## config.mk

```make
export PLATFORM = asap7
export DESIGN_NAME = adc_stream_arbiter
export DESIGN_NICKNAME = d
export VERILOG_FILES = /design/src/rtl/adc_stream_arbiter_pkg.sv /design/src/rtl/adc_stream_arbiter_if.sv /design/src/rtl/adc_stream_arbiter_sample_fifo.sv /design/src/rtl/adc_stream_arbiter.sv
export SDC_FILE = /design/constraint.sdc
export NUM_CORES = 1
export LEC_CHECK = 0
export ABC_AREA = 1
export BUFFER_PORTS_ARGS = -buffer_cell BUFx4_ASAP7_75t_R
export CORE_ASPECT_RATIO = 1.75
export CORE_MARGIN = 2
export CORE_UTILIZATION = 40
export CORNER = TC
export DETAILED_ROUTE_END_ITERATION = 8
export GPL_ROUTABILITY_DRIVEN = 0
export PLACE_DENSITY = 0.6
export SYNTH_ARGS = -nofsm -noshare
export SYNTH_HDL_FRONTEND = slang
export SYNTH_SLANG_ARGS = --single-unit
```

## constraint.sdc

```tcl
# times in ps, capacitances in fF
create_clock -name i_clk -period 320 [get_ports i_clk]
set_input_delay 48 -clock i_clk [delete_from_list [all_inputs] [get_ports i_clk]]
set_output_delay 48 -clock i_clk [all_outputs]
set_load 2 [all_outputs]
```

## src/rtl/adc_stream_arbiter_pkg.sv

```systemverilog
// Shared types and constants for the dual-ADC stream arbiter.
// State encodings, source tags and the round-robin pick.
package adc_stream_arbiter_pkg;

  localparam int DATA_W = 16;

  localparam logic SRC_ADC1 = 1'b0;
  localparam logic SRC_ADC2 = 1'b1;

  typedef enum logic [1:0] {
    ST_IDLE  = 2'd0,
    ST_ISSUE = 2'd1,
    ST_GAP   = 2'd2
  } state_e;

  // Both pending: the source not granted last wins.
  function automatic logic rr_pick(
    input logic ne1,
    input logic ne2,
    input logic last
  );
    if (ne1 && ne2) return ~last;
    else if (ne1)   return SRC_ADC1;
    else            return SRC_ADC2;
  endfunction

endpackage

```

## src/rtl/adc_stream_arbiter_if.sv

```systemverilog
// Per-source sample FIFO port bundle.
// master = arbiter side, slave = FIFO side.
interface adc_stream_arbiter_if;
  import adc_stream_arbiter_pkg::*;

  logic              push;
  logic [DATA_W-1:0] wdata;
  logic              pop;
  logic              flush;
  logic              full;
  logic              empty;
  logic              drop;
  logic [DATA_W-1:0] head;

  modport master (
    output push, wdata, pop, flush,
    input  full, empty, drop, head
  );

  modport slave (
    input  push, wdata, pop, flush,
    output full, empty, drop, head
  );

endinterface

```

## src/rtl/adc_stream_arbiter_sample_fifo.sv

```systemverilog
// Per-source sample FIFO with flush and drop-on-full.
// A push into a full FIFO is kept if the same clock pops.
module sample_fifo
  import adc_stream_arbiter_pkg::*;
#(
  parameter int DEPTH = 4
) (
  input logic           i_clk,
  input logic           i_rst_n,
  adc_stream_arbiter_if.slave f
);

  localparam int AW = $clog2(DEPTH);

  logic [DATA_W-1:0] mem_q [DEPTH];
  logic [AW-1:0]     wr_q;
  logic [AW-1:0]     rd_q;
  logic [AW:0]       cnt_q;
  logic [AW:0]       cnt_d;
  logic              do_push;
  logic              do_pop;

  assign f.full  = (cnt_q == (AW+1)'(DEPTH));
  assign f.empty = (cnt_q == '0);
  assign f.head  = mem_q[rd_q];

  assign do_pop  = f.pop & ~f.empty & ~f.flush;
  assign do_push = f.push & ~f.flush & (~f.full | do_pop);
  assign f.drop  = f.push & ~f.flush & f.full & ~do_pop;

  assign cnt_d = cnt_q + (AW+1)'(do_push) - (AW+1)'(do_pop);

  // Pointer/count update; flush beats any push or pop.
  always_ff @(posedge i_clk or negedge i_rst_n) begin
    if (!i_rst_n) begin
      wr_q  <= '0;
      rd_q  <= '0;
      cnt_q <= '0;
    end else if (f.flush) begin
      wr_q  <= '0;
      rd_q  <= '0;
      cnt_q <= '0;
    end else begin
      if (do_push) wr_q <= wr_q + AW'(1);
      if (do_pop)  rd_q <= rd_q + AW'(1);
      cnt_q <= cnt_d;
    end
  end

  // Sample storage.
  always_ff @(posedge i_clk or negedge i_rst_n) begin
    if (!i_rst_n) begin
      for (int i = 0; i < DEPTH; i++) mem_q[i] <= '0;
    end else if (do_push) begin
      mem_q[wr_q] <= f.wdata;
    end
  end

endmodule

```

## src/rtl/adc_stream_arbiter.sv

```systemverilog
// Merges two ADC sample streams into one paced
// writer stream with round-robin source selection.
module adc_stream_arbiter
  import adc_stream_arbiter_pkg::*;
#(
  parameter int FIFO_DEPTH = 4,
  parameter int GAP_CLK    = 2
) (
  input  logic        i_clk,
  input  logic        i_rst_n,
  input  logic        i_en_1,
  input  logic        i_en_2,
  input  logic        i_rx_dv_1,
  input  logic        i_rx_dv_2,
  input  logic [15:0] i_adc_data_1,
  input  logic [15:0] i_adc_data_2,
  input  logic        i_sink_ready,
  input  logic        i_txe_n,
  input  logic        i_clr_ovf,
  output logic        o_rx_dv,
  output logic [15:0] o_adc_data,
  output logic        o_src,
  output logic        o_ovf_1,
  output logic        o_ovf_2
);

  adc_stream_arbiter_if f1 ();
  adc_stream_arbiter_if f2 ();

  state_e      state_q, state_d;
  logic        grant_q, grant_d;
  logic        last_q;
  logic [7:0]  gap_q, gap_d;
  logic        fire;
  logic        sel_empty;
  logic        sel_flush;
  logic        rx_dv_q;
  logic [15:0] data_q;
  logic        src_q;
  logic        ovf1_q, ovf2_q;

  assign f1.push  = i_rx_dv_1 & i_en_1;
  assign f1.wdata = i_adc_data_1;
  assign f1.flush = ~i_en_1;
  assign f1.pop   = fire & (grant_q == SRC_ADC1);

  assign f2.push  = i_rx_dv_2 & i_en_2;
  assign f2.wdata = i_adc_data_2;
  assign f2.flush = ~i_en_2;
  assign f2.pop   = fire & (grant_q == SRC_ADC2);

  sample_fifo #(.DEPTH(FIFO_DEPTH)) u_fifo_1 (
    .i_clk   (i_clk),
    .i_rst_n (i_rst_n),
    .f       (f1.slave)
  );

  sample_fifo #(.DEPTH(FIFO_DEPTH)) u_fifo_2 (
    .i_clk   (i_clk),
    .i_rst_n (i_rst_n),
    .f       (f2.slave)
  );

  assign sel_empty = grant_q ? f2.empty : f1.empty;
  assign sel_flush = grant_q ? f2.flush : f1.flush;

  // Next state, grant and gap count. The IDLE clock is
  // the last idle clock of a gap, so GAP lasts
  // GAP_CLK-1 clocks (at least one).
  always_comb begin
    state_d = state_q;
    grant_d = grant_q;
    gap_d   = gap_q;
    fire    = 1'b0;
    unique case (state_q)
      ST_IDLE: begin
        gap_d = '0;
        if ((!f1.empty || !f2.empty) &&
            i_sink_ready && !i_txe_n) begin
          state_d = ST_ISSUE;
          grant_d = rr_pick(!f1.empty, !f2.empty,
                            last_q);
        end
      end
      ST_ISSUE: begin
        gap_d = '0;
        if (sel_flush || sel_empty) begin
          state_d = ST_IDLE;
        end else begin
          fire    = 1'b1;
          state_d = ST_GAP;
        end
      end
      ST_GAP: begin
        if (32'(gap_q) + 32'd2 >= 32'(GAP_CLK)) begin
          state_d = ST_IDLE;
          gap_d   = '0;
        end else begin
          gap_d = gap_q + 8'd1;
        end
      end
      default: begin
        state_d = ST_IDLE;
        gap_d   = '0;
      end
    endcase
  end

  // FSM and arbitration registers.
  always_ff @(posedge i_clk or negedge i_rst_n) begin
    if (!i_rst_n) begin
      state_q <= ST_IDLE;
      grant_q <= SRC_ADC1;
      last_q  <= SRC_ADC2;
      gap_q   <= '0;
    end else begin
      state_q <= state_d;
      grant_q <= grant_d;
      gap_q   <= gap_d;
      if (fire) last_q <= grant_q;
    end
  end

  // Output stream; data and tag hold between strobes.
  always_ff @(posedge i_clk or negedge i_rst_n) begin
    if (!i_rst_n) begin
      rx_dv_q <= 1'b0;
      data_q  <= '0;
      src_q   <= SRC_ADC1;
    end else begin
      rx_dv_q <= fire;
      if (fire) begin
        data_q <= grant_q ? f2.head : f1.head;
        src_q  <= grant_q;
      end
    end
  end

  // Sticky overflow flags; a new drop beats clear.
  always_ff @(posedge i_clk or negedge i_rst_n) begin
    if (!i_rst_n) begin
      ovf1_q <= 1'b0;
      ovf2_q <= 1'b0;
    end else begin
      if (f1.drop)       ovf1_q <= 1'b1;
      else if (i_clr_ovf) ovf1_q <= 1'b0;
      if (f2.drop)       ovf2_q <= 1'b1;
      else if (i_clr_ovf) ovf2_q <= 1'b0;
    end
  end

  assign o_rx_dv    = rx_dv_q;
  assign o_adc_data = data_q;
  assign o_src      = src_q;
  assign o_ovf_1    = ovf1_q;
  assign o_ovf_2    = ovf2_q;

endmodule

```

==> reports/qor_table.md, run 1 <==
| Quantity | Value |
|---|---|
| Mean cell area of the mapped netlist | 0.149 sq um |
| Initial Util | 0.409 |
| GR Overflow Total | 0 |
| Nature of the critical path endpoint | flip-flop |
| Number of CTS-inserted buffers | 17 |
| Proportion of synthesized chip area in sequential cells | 0.443 |
| Path category of the worst min-delay check | in2async |
| Hold Violations, Final | 5 |
| Critical-path top delay cell | DFFASRHQNx1 |
| Reg clk slew, reported paths | 13 ps |
| Buffers & Inverters on Critical Path | 5 |
| Slew at the pin closest to its max-slew limit | 187 ps |
| Layout-stage area growth over the synthesis result | 18.9% |
| Worst setup path class | reg2reg |
| Final TNS setup | 0 ps |
| Cell type group with the largest total delay on the critical path | buffers and inverters |
| Cells after Synth | 956 |
| Share of the synthesized area in the top cell type | 0.443 |
| Vias in the first global route | 8742 |
| Worst R2R Setup Slack | 17 ps |
| Remaining DRCs | 0 |
| Highest achievable clock rate | 3310 MHz |
| H-Tree Depth | 4 |
| Core area | 348 sq um |
| Critical Path, Cell by Cell | NAND2x1 > NOR2x1 > INVx1 > NAND2x1 > BUFx3 > NAND2x2 > INVx2 > BUFx6f > BUFx3 > OAI21x1 |
| Cell Pwr Density | 15200 mW/mm^2 |
| Average wire per cell in the routed design | 2.25 um |
| Fraction of layout instances using a drive strength above 1 | 0.168 |
| Synth async-reset ratio | 1.00 |
| Yosys warning total | 1 |
| Peak supply drop | 5.27 mV |
| Final layout net count | 1235 |
| TritonCTS clock tree | done |
| Biggest fanout along the worst timing path | 13 |
| Routed WL | 3.12 mm |
| Clock Path Buffers | 2 |
| Max-Slew Margin vs Limit | 0.416 |
| Final Cycle Share | 0.945 |
| Die area | 528 sq um |
| Top cells by area in the synthesized netlist | DFFASRHQNx1 44%, OAI21x1 15%, NAND3x1 9.0% |
| Minimum period implied by the final worst setup slack | 303 ps |
| Half-perimeter wire length after detailed placement | 2.24 mm |
| Clock root buffer | BUFx8 |
| Post-layout util | 0.486 |
| Setup-failing EPs final | 0 |
| Number of clock sinks | 166 |
| Via count | 9284 |
| Status | complete, but fails checks |
| Maximum single-stage delay on the critical path | 72 ps |
| Source-to-sink clock delay at the later pin of the worst-skew pair | 83 ps |
| Buffers on Ports | 60 |
| Cells on worst reg2reg path | 10 |
| Synthesized flop and latch total | 166 |
| Initial detailed-routing violation count | 117 |
| CP startpoint kind | flip-flop |
| 1st-pass router iterations | 4 |
| Antenna diodes | 0 |
| Floorplan die height | 28.9 um |
| Cell variety after synth | 27 |
| Violations in the final reports | hold timing |
| Ys flop type | DFFASRHQNx1 |
| RSZ-0062 raised after global routing | false |
| Overall track demand over capacity in global routing | 0.0729 |
| Most area-hungry cell type in the Yosys netlist | DFFASRHQNx1 |
| WP data arrival | 360 ps |
| Worst flop-to-flop path endpoint | o_adc_data[9] |
| Worst clock skew | 9.87 ps |
| Final-report max-slew violation count | 0 |
| Row count | 91 |
| Largest net degree at the start of global routing | 49 |
| Max-cap viol count | 0 |
| # IOs | 61 |
| Cells resized by post-CTS repair | 0 |
| Required time at the endpoint of the critical path | 378 ps |
| Average via count per standard cell | 6.69 |
| Residual antenna-violating net count after detailed routing | 0 |
| Mapped cell area | 142 sq um |
| Floorplan die width | 18.2 um |
| Smallest hold slack | -5.47 ps |
| Global-route wire length before repair | 4.87 mm |
| Source of the worst register-to-register timing path | u_fifo_1.cnt_q[1] |
| Pleak | 118 nW |
-- sequential cells by signal, summed over array words and instances (netlist names) --
name and flops:
grant_q 1, u_fifo_1.rd_q 2, state_q 2, o_rx_dv 1, u_fifo_1.mem_q 64, last_q 1, u_fifo_2.mem_q 64, o_ovf_1 1
o_adc_data 16, u_fifo_2.wr_q 2, u_fifo_2.cnt_q 3, u_fifo_1.cnt_q 3, o_src 1, u_fifo_2.rd_q 2, u_fifo_1.wr_q 2, o_ovf_2 1
-- how the worst max path moves through the flow --
stage,end,from,cells past startpoint,slack (ps)
3_3_place_gp,o_adc_data[10],u_fifo_1.cnt_q[1],10,26
6_report,o_adc_data[9],u_fifo_1.cnt_q[1],10,17
3_5_place_dp,o_adc_data[9],u_fifo_1.cnt_q[1],10,22
2_1_floorplan,u_fifo_1.cnt_q[2],grant_q,12,-3
4_1_cts,o_adc_data[9],u_fifo_1.cnt_q[1],10,15
5_1_grt,o_adc_data[10],u_fifo_1.cnt_q[1],10,6
-- synth_stat cells, types with 3 or more instances --
cell type and count:
OAI21x1 178, NAND2x1 108, BUFx6f 3, XOR2x2 6
AOI211x1 16, OR3x1 34, BUFx3 9, AND2x4 4
AOI21x1 48, BUFx2 66, INVx2 3, AO21x1 67
NAND3x1 80, NOR2x1 39, DFFASRHQNx1 166, AND3x1 4
AND2x2 17, INVx1 95
-- where the power goes --
part           leakage (nW)  internal, mW  switching, mW
clock network          11.1         0.453          0.259
logic                  77.8         0.334          0.461
registers              28.6         0.896          0.166
-- stage by stage --
| step | std cells | setup WS, ps | area [sq um] | hold slack [ps] | power [mW] |
|---|---|---|---|---|---|
| 6_report | 1387 | 17.5 | 169 | -5.47 | 2.57 |
| 3_3_place_gp | 1336 | 25.7 | 160 | 55.6 | 1.86 |
| 2_1_floorplan | 1121 | -3.14 | 150 | 21.3 | 1.69 |
| 3_5_place_dp | 1336 | 22.2 | 160 | 55.8 | 1.87 |
| 4_1_cts | 1383 | 15.2 | 169 | 0.0340 | 2.59 |
| 5_1_grt | 1387 | 5.70 | 169 | 0.343 | 2.66 |
-- cell families after synthesis --
| family | Yosys count | share of synthesized area |
|---|---|---|
| compound gates | 312 | 0.249 |
| simple gates | 290 | 0.223 |
| buf+inv | 179 | 0.0753 |
| flops | 166 | 0.443 |
| xor+xnor | 6 | 0.00677 |
| fa+ha+maj | 2 | 0.00287 |
| other cells | 1 | 0.000308 |
-- cell type report --
cell class / instances / area (sq um)
fill: 1834 / 179
multi-input combinational: 610 / 68.6
sequential: 166 / 62.9
timing repair buffer: 133 / 13.2
tie: 166 / 7.26
clock buffer: 28 / 6.94
tap: 182 / 5.31
inverter: 98 / 4.33
clock inverter: 4 / 0.350
-- cell usage in the layout (no fill, tap or decap), types with 17 or more instances in the layout --
cell | synthesis | routed
AND2x2 | 17 | 17
AO21x1 | 67 | 67
AOI21x1 | 48 | 48
BUFx2 | 66 | 23
BUFx3 | 9 | 38
BUFx4 | 1 | 60
DFFASRHQNx1 | 166 | 166
INVx1 | 95 | 95
NAND2x1 | 108 | 106
NAND3x1 | 80 | 80
NOR2x1 | 39 | 38
OAI21x1 | 178 | 178
OR3x1 | 34 | 34
TIEHIx1 | 1 | 166
-- layer usage --
layer  vias up  GRT usage  wire length (um)
M1        3452          -                 -
M2        5421      0.152              1140
M3         370      0.164              1720
M4          41     0.0189               198
M5           0     0.0157                59
M6           0          0                 0
M7           -          0                 0
-- what timing repair did --
item / 4_1_cts / 5_1_grt
setup buffers: 0 / 0
hold endpoints to repair: 71 / 4
hold buffers: 15 / 4
Power figures use the tool's default switching activity.
==> run 2, diff against run 1 <==
- CTS_BUF_LIST: default -> BUFx8_ASAP7_75t_R BUFx16f_ASAP7_75t_R
- SYNTH_HIERARCHICAL: default -> 1
- SYNTH_MINIMUM_KEEP_SIZE: default -> 0
==> reports/qor_table.md, run 2 <==
| Quantity | Value |
|---|---|
| Overall track demand over capacity in global routing | 0.0771 |
| Cells after Synth | 959 |
| Most common library cells after synthesis | 261 x NAND2x1, 201 x AO21x1, 166 x DFFASRHQNx1, 66 x OA21x2, 54 x INVx1 |
| Worst setup path class | reg2reg |
| Synth async-reset ratio | 1.00 |
| H-Tree Depth | 4 |
| Highest-count cells in the layout ignoring fill and taps | 201 x AO21x1, 166 x DFFASRHQNx1, 166 x TIEHIx1, 157 x NAND2x1, 122 x NAND2x2 |
| Most area-hungry cell type in the Yosys netlist | DFFASRHQNx1 |
| Remaining DRCs | 0 |
| Reg clk slew, reported paths | 14 ps |
| Via count | 9413 |
| 1st-pass router iterations | 4 |
| Buffers on Ports | 60 |
| Floorplan die height | 28.6 um |
| Layout-stage area growth over the synthesis result | 31.3% |
| Initial detailed-routing violation count | 144 |
| Fraction of layout instances using a drive strength above 1 | 0.374 |
| Amount of wire on M4 after detailed routing | 173 um |
| Max layer used | M5 |
| Hold Violations, Final | 0 |
| # IOs | 61 |
| Smallest hold slack | 1.35 ps |
| Average wire per cell in the routed design | 2.17 um |
| Number of CTS-inserted buffers | 17 |
| Mapped cell area | 138 sq um |
| Largest net degree at the start of global routing | 51 |
| Max-Slew Margin vs Limit | 0.520 |
| Pleak | 162 nW |
| Final-report max-slew violation count | 0 |
| Floorplan die width | 18.0 um |
| Cell Pwr Density | 12100 mW/mm^2 |
| TritonCTS clock tree | done |
| Slew at the pin closest to its max-slew limit | 153 ps |
| Status | complete, but fails checks |
| Minimum period implied by the final worst setup slack | 358 ps |
| Average via count per standard cell | 6.37 |
| Most common cell after layout, fill and taps aside | AO21x1 |
| Core area | 339 sq um |
| Fill cell total of the finished layout | 1754 |
| GR Overflow Total | 0 |
| Synthesized flop and latch total | 166 |
| Wl on M2 | 1.10 mm |
| Mean cell area of the mapped netlist | 0.144 sq um |
| Placed Area | 162 sq um |
| Half-perimeter wire length after detailed placement | 2.22 mm |
| Top cells by area in the synthesized netlist | DFFASRHQNx1 46%, NAND2x1 17%, AO21x1 13% |
| Path category of the worst min-delay check | in2async |
| Row count | 90 |
| Setup WS post-layout | -37.6 ps |
| Clock Path Buffers | 2 |
| Yosys warning total | 34 |
| Ys flop type | DFFASRHQNx1 |
| Nature of the critical path endpoint | flip-flop |
| Final layout net count | 1328 |
| Highest achievable clock rate | 2800 MHz |
| Cells on worst reg2reg path | 15 |
| Max-cap viol count | 0 |
| CP startpoint kind | flip-flop |
| WP data arrival | 422 ps |
| Residual antenna-violating net count after detailed routing | 0 |
| Antenna diodes | 0 |
| Initial Util | 0.407 |
| Required time at the endpoint of the critical path | 384 ps |
| RSZ-0062 raised after global routing | true |
| Clock root buffer | BUFx8 |
| Setup-failing EPs final | 136 |
| Most used standard cell by instance count after synthesis | NAND2x1 |
| Detailed-routed wire length on M3 | 1.88 mm |
| Vias in the first global route | 8846 |
| Cell variety after synth | 28 |
| Final Cycle Share | 1.12 |
| Proportion of synthesized chip area in sequential cells | 0.457 |
| Number of clock sinks | 166 |
| Share of the synthesized area in the top cell type | 0.457 |
| Design Power | 2.19 mW |
| Peak supply drop | 5.81 mV |
| Biggest fanout along the worst timing path | 3 |
| Violations in the final reports | setup timing |
| Global-route wire length before repair | 5.00 mm |
| Worst clock skew | 8.43 ps |
| Final non-filler cell area | 181 sq um |
| Die area | 515 sq um |
| Source-to-sink clock delay at the later pin of the worst-skew pair | 82 ps |
| Routed WL | 3.21 mm |
[run 2: cell types whose count changed after synthesis, moves of 10 or more]
cell,delta
AO21x1,+134
OA21x2,+65
OAI21x1,-141
OR3x1,-34
AOI21x1,-41
INVx1,-41
NAND3x1,-74
BUFx2,-36
NAND3x2,+10
NOR2x1,-21
INVx3,+10
NAND2x1,+153
NAND2x2,+17
AOI211x1,-16
[run 2: final timing paths]
check | startpoint | end | slack (ps)
max | u_fifo_1/cnt_q[1] | u_fifo_2/cnt_q[2] | -38
min | i_rst_n | u_fifo_1/mem_q[24] | 1
max reg2reg | u_fifo_1/cnt_q[1] | u_fifo_2/cnt_q[2] | -38
min reg2reg | last_q | last_q | 60
max in group asynchronous | i_rst_n | u_fifo_2/mem_q[40] | 185
min in group i_clk | i_clr_ovf | o_ovf_1 | 11
[run 2: logic make-up (layout without fill, tap and decap cells)]
kind of cell,Yosys count,count (layout),share of synthesized area
simple gates,338,338,0.241
compound gates,313,313,0.216
flops,166,166,0.457
buf+inv,131,307,0.0755
xor+xnor,6,6,0.00698
other cells,3,166,0.000952
fa+ha+maj,2,2,0.00296
[run 2: report_power, final]
group	switching (mW)	internal, mW	total, mW
Clock	0.282	0.405	0.686
Sequential	0.0825	0.710	0.793
Combinational	0.390	0.325	0.716
Total	0.754	1.44	2.19
[run 2: final cells by class]
cell class	count	area (sq um)	share of cell area
clock inverter	12	1.37	0.00758
multi-input combinational	659	71.4	0.394
inverter	70	3.54	0.0196
tap	180	5.25	0.0290
sequential	166	62.9	0.348
clock buffer	20	5.83	0.0322
tie	166	7.26	0.0401
timing repair buffer	205	23.4	0.129
[run 2: what timing repair did]
action                                  in CTS  in global routing
hold endpoints to repair                   153                  0
endpoints found under the setup margin     135                146
pin swaps                                   68                 20
setup buffers                               15                  3
cloned                                      15                  0
resized for setup                           96                 42
hold buffers                                33                  0
[run 2: through the flow]
step / instances / util / setup slack, ps / TNS (ps)
final: 1478 / 0.534 / -37.6 / -3364
after floorplan: 1122 / - / -97.3 / -7156
after global routing: 1478 / 0.534 / -48.6 / -4835
after detailed placement: 1381 / 0.477 / -43.5 / -2773
after CTS: 1476 / 0.527 / -37.6 / -3374
after global placement: 1381 / 0.477 / -39.9 / -2459
[run 2: per-layer routing]
layer	GRT usage	vias to the layer above
M3	0.179	354
M2	0.157	5454
M1	-	3564
M6	0	0
M4	0.0159	41
M5	0.0182	0
M7	0	-
[run 2: worst max-delay path, cell delays in order, from the launching register on]
cell	delay [ps]
DFFASRHQNx1	68
NAND2x2	24
NOR2x2	15
INVx2	9
NAND2x1	9
AOI21x1	20
NAND2x2	13
NOR2x1	13
NAND2x1	16
NOR2x1	21
XOR2x2	32
NAND2x1	17
FAx1	25
NAND2x1	15
AND2x2	21
OA21x2	21
==> run 3, diff against run 2 <==
- PLACE_DENSITY: 0.6 -> 0.58
- RECOVER_POWER: default -> 50
- clock period: 320 -> 412 ps (I/O delays scaled with it)
==> reports/qor_table.md, run 3 (same netlist as run 2, synthesis figures left out) <==
| Quantity | Value |
|---|---|
| Status | completed |
| Sequential fraction of design power | 0.373 |
| Switching part of the total power | 0.332 |
| Overall track demand over capacity in global routing | 0.0685 |
| Global-route wire length before repair | 4.47 mm |
| Worst setup path class | reg2reg |
| Worst hold path depth | 3 |
| Peak supply drop | 4.00 mV |
| Number of hold buffers added after cts | 0 |
| Reg clk slew, reported paths | 14 ps |
| Pleak | 124 nW |
| Highest-count cells in the layout ignoring fill and taps | 260 x NAND2x1, 201 x AO21x1, 166 x DFFASRHQNx1, 166 x TIEHIx1, 66 x OA21x2 |
| Source of the worst register-to-register timing path | u_fifo_1/cnt_q[1] |
| TritonCTS clock tree | done |
| H-Tree Depth | 4 |
| Final Cycle Share | 0.966 |
| 1st-pass router iterations | 4 |
| Required time at the endpoint of the critical path | 470 ps |
| Average via count per standard cell | 6.40 |
| Core area | 339 sq um |
| Origin of the worst min-delay path | i_adc_data_2[1] |
| Final-report max-slew violation count | 0 |
| # IOs | 61 |
| Final layout net count | 1225 |
| CP startpoint kind | flip-flop |
| Residual antenna-violating net count after detailed routing | 0 |
| Slew at the pin closest to its max-slew limit | 236 ps |
| Floorplan die width | 18.0 um |
| Routed WL | 2.88 mm |
| Max-Slew Margin vs Limit | 0.263 |
| Biggest fanout along the worst timing path | 6 |
| Clock Power Share | 0.318 |
| Minimum period implied by the final worst setup slack | 398 ps |
| WP data arrival | 457 ps |
| RSZ-0062 raised after global routing | false |
| Vias in the first global route | 8244 |
| Post-layout util | 0.475 |
| Worst R2R Setup Slack | 14 ps |
| GR Overflow Total | 0 |
| Initial detailed-routing violation count | 146 |
| Floorplan die height | 28.6 um |
| Most common cell after layout, fill and taps aside | NAND2x1 |
| Sw power | 0.544 mW |
| Cells on worst reg2reg path | 15 |
| Setup-failing EPs final | 0 |
| Highest achievable clock rate | 2510 MHz |
| Cell Pwr Density | 10200 mW/mm^2 |
| Die area | 515 sq um |
| Fill cell total of the finished layout | 1841 |
| Min-Delay Endpoint | u_fifo_2/mem_q[33] |
| Antenna diodes | 0 |
| Internal cell power | 1.10 mW |
| Worst clock skew | 6.19 ps |
| Max-cap viol count | 0 |
| Largest net degree at the start of global routing | 50 |
| Combinational share of power | 0.309 |
| Source-to-sink clock delay at the later pin of the worst-skew pair | 79 ps |
| Row count | 90 |
| Number of CTS-inserted buffers | 17 |
| Final TNS setup | 0 ps |
| Startpoint of the most critical setup path | u_fifo_1/cnt_q[1] |
| Hold Violations, Final | 0 |
| Smallest hold slack | 15.4 ps |
| Remaining DRCs | 0 |
| Worst flop-to-flop path endpoint | u_fifo_2/cnt_q[2] |
| Average wire per cell in the routed design | 2.10 um |
| Clock Path Buffers | 2 |
| Via count | 8798 |
| Initial Util | 0.407 |
| Buffers on Ports | 60 |
| Layout-stage area growth over the synthesis result | 16.5% |
| Half-perimeter wire length after detailed placement | 1.92 mm |
| Clock root buffer | BUFx8 |
| Nature of the critical path endpoint | flip-flop |
| Path category of the worst min-delay check | in2reg |
| Number of clock sinks | 166 |
| Fraction of layout instances using a drive strength above 1 | 0.225 |
==> run 3: cell types whose count changed in the layout (fill, tap and decap cells not counted), sizes merged <==
cell,previous run,this run
INV,81,79
BUF,225,124
CKINVDC,1,0
==> run 3: area by class of cell <==
class	count	area [sq um]	area share
repair buffers	102	10.4	0.0645
clock buffers	22	6.18	0.0385
well taps	180	5.25	0.0327
inverters	70	3.54	0.0221
tie cells	166	7.26	0.0452
clock inverters	9	0.627	0.00390
multi-input cells	659	64.5	0.401
flip-flops and latches	166	62.9	0.392
==> run 3: per-layer routing <==
metal / track usage / wire length (um) / vias up
M1: - / - / 3358
M2: 0.141 / 1060 / 5095
M3: 0.153 / 1600 / 299
M4: 0.0165 / 159 / 46
M5: 0.0199 / 66 / 0
M6: 0 / 0 / 0
M7: 0 / 0 / -
==> run 3: metrics by stage <==
stage	instance area, sq um	power (mW)	std cells	setup slack [ps]
final	161	1.64	1374	13.8
after detailed placement	153	1.13	1337	0.689
after global placement	153	1.13	1337	4.05
after global routing	161	1.69	1374	1.23
after CTS	160	1.65	1370	5.27
after floorplan	145	1.04	1122	-6.30
==> run 3: repair_timing <==
item / 4_1_cts / 5_1_grt
gates resized for setup: 0 / 1
pin swaps: 1 / 8
gates cloned: 0 / 0
endpoints found under the setup margin: 1 / 3
setup buffers: 2 / 4
hold endpoints to repair: 0 / 0
==> run 3: worst max-delay path by stage <==
stage,end,slack (ps),cells after the start
6_report,u_fifo_2/cnt_q[2],14,15
5_1_grt,u_fifo_2/cnt_q[2],1,15
4_1_cts,u_fifo_1/cnt_q[2],5,13
3_5_place_dp,u_fifo_2/cnt_q[2],0.7,14
3_3_place_gp,u_fifo_2/cnt_q[2],4,14
2_1_floorplan,u_fifo_2/cnt_q[2],-6,16
==> run 3: power groups by stage <==
stage	combinational, mW	clock (mW)	sequential, mW
after floorplan	0.430	0	0.612
after global placement	0.506	0	0.620
after detailed placement	0.510	0	0.620
after CTS	0.512	0.528	0.612
after global routing	0.534	0.543	0.616
final	0.507	0.521	0.611
==> run 3: critical path: stages, from the launching register on <==
cell and delay (ps):
DFFASRHQNx1 74, NAND2x2 30, NOR2x2 16, INVx2 9
NAND2x1 9, AOI21x1 20, NAND2x2 19, NOR2x1 14
NAND2x1 18, AOI21x1 32, XOR2x2 36, NAND2x1 18
FAx1 25, NAND2x1 16, AND2x2 21, OA21x2 21
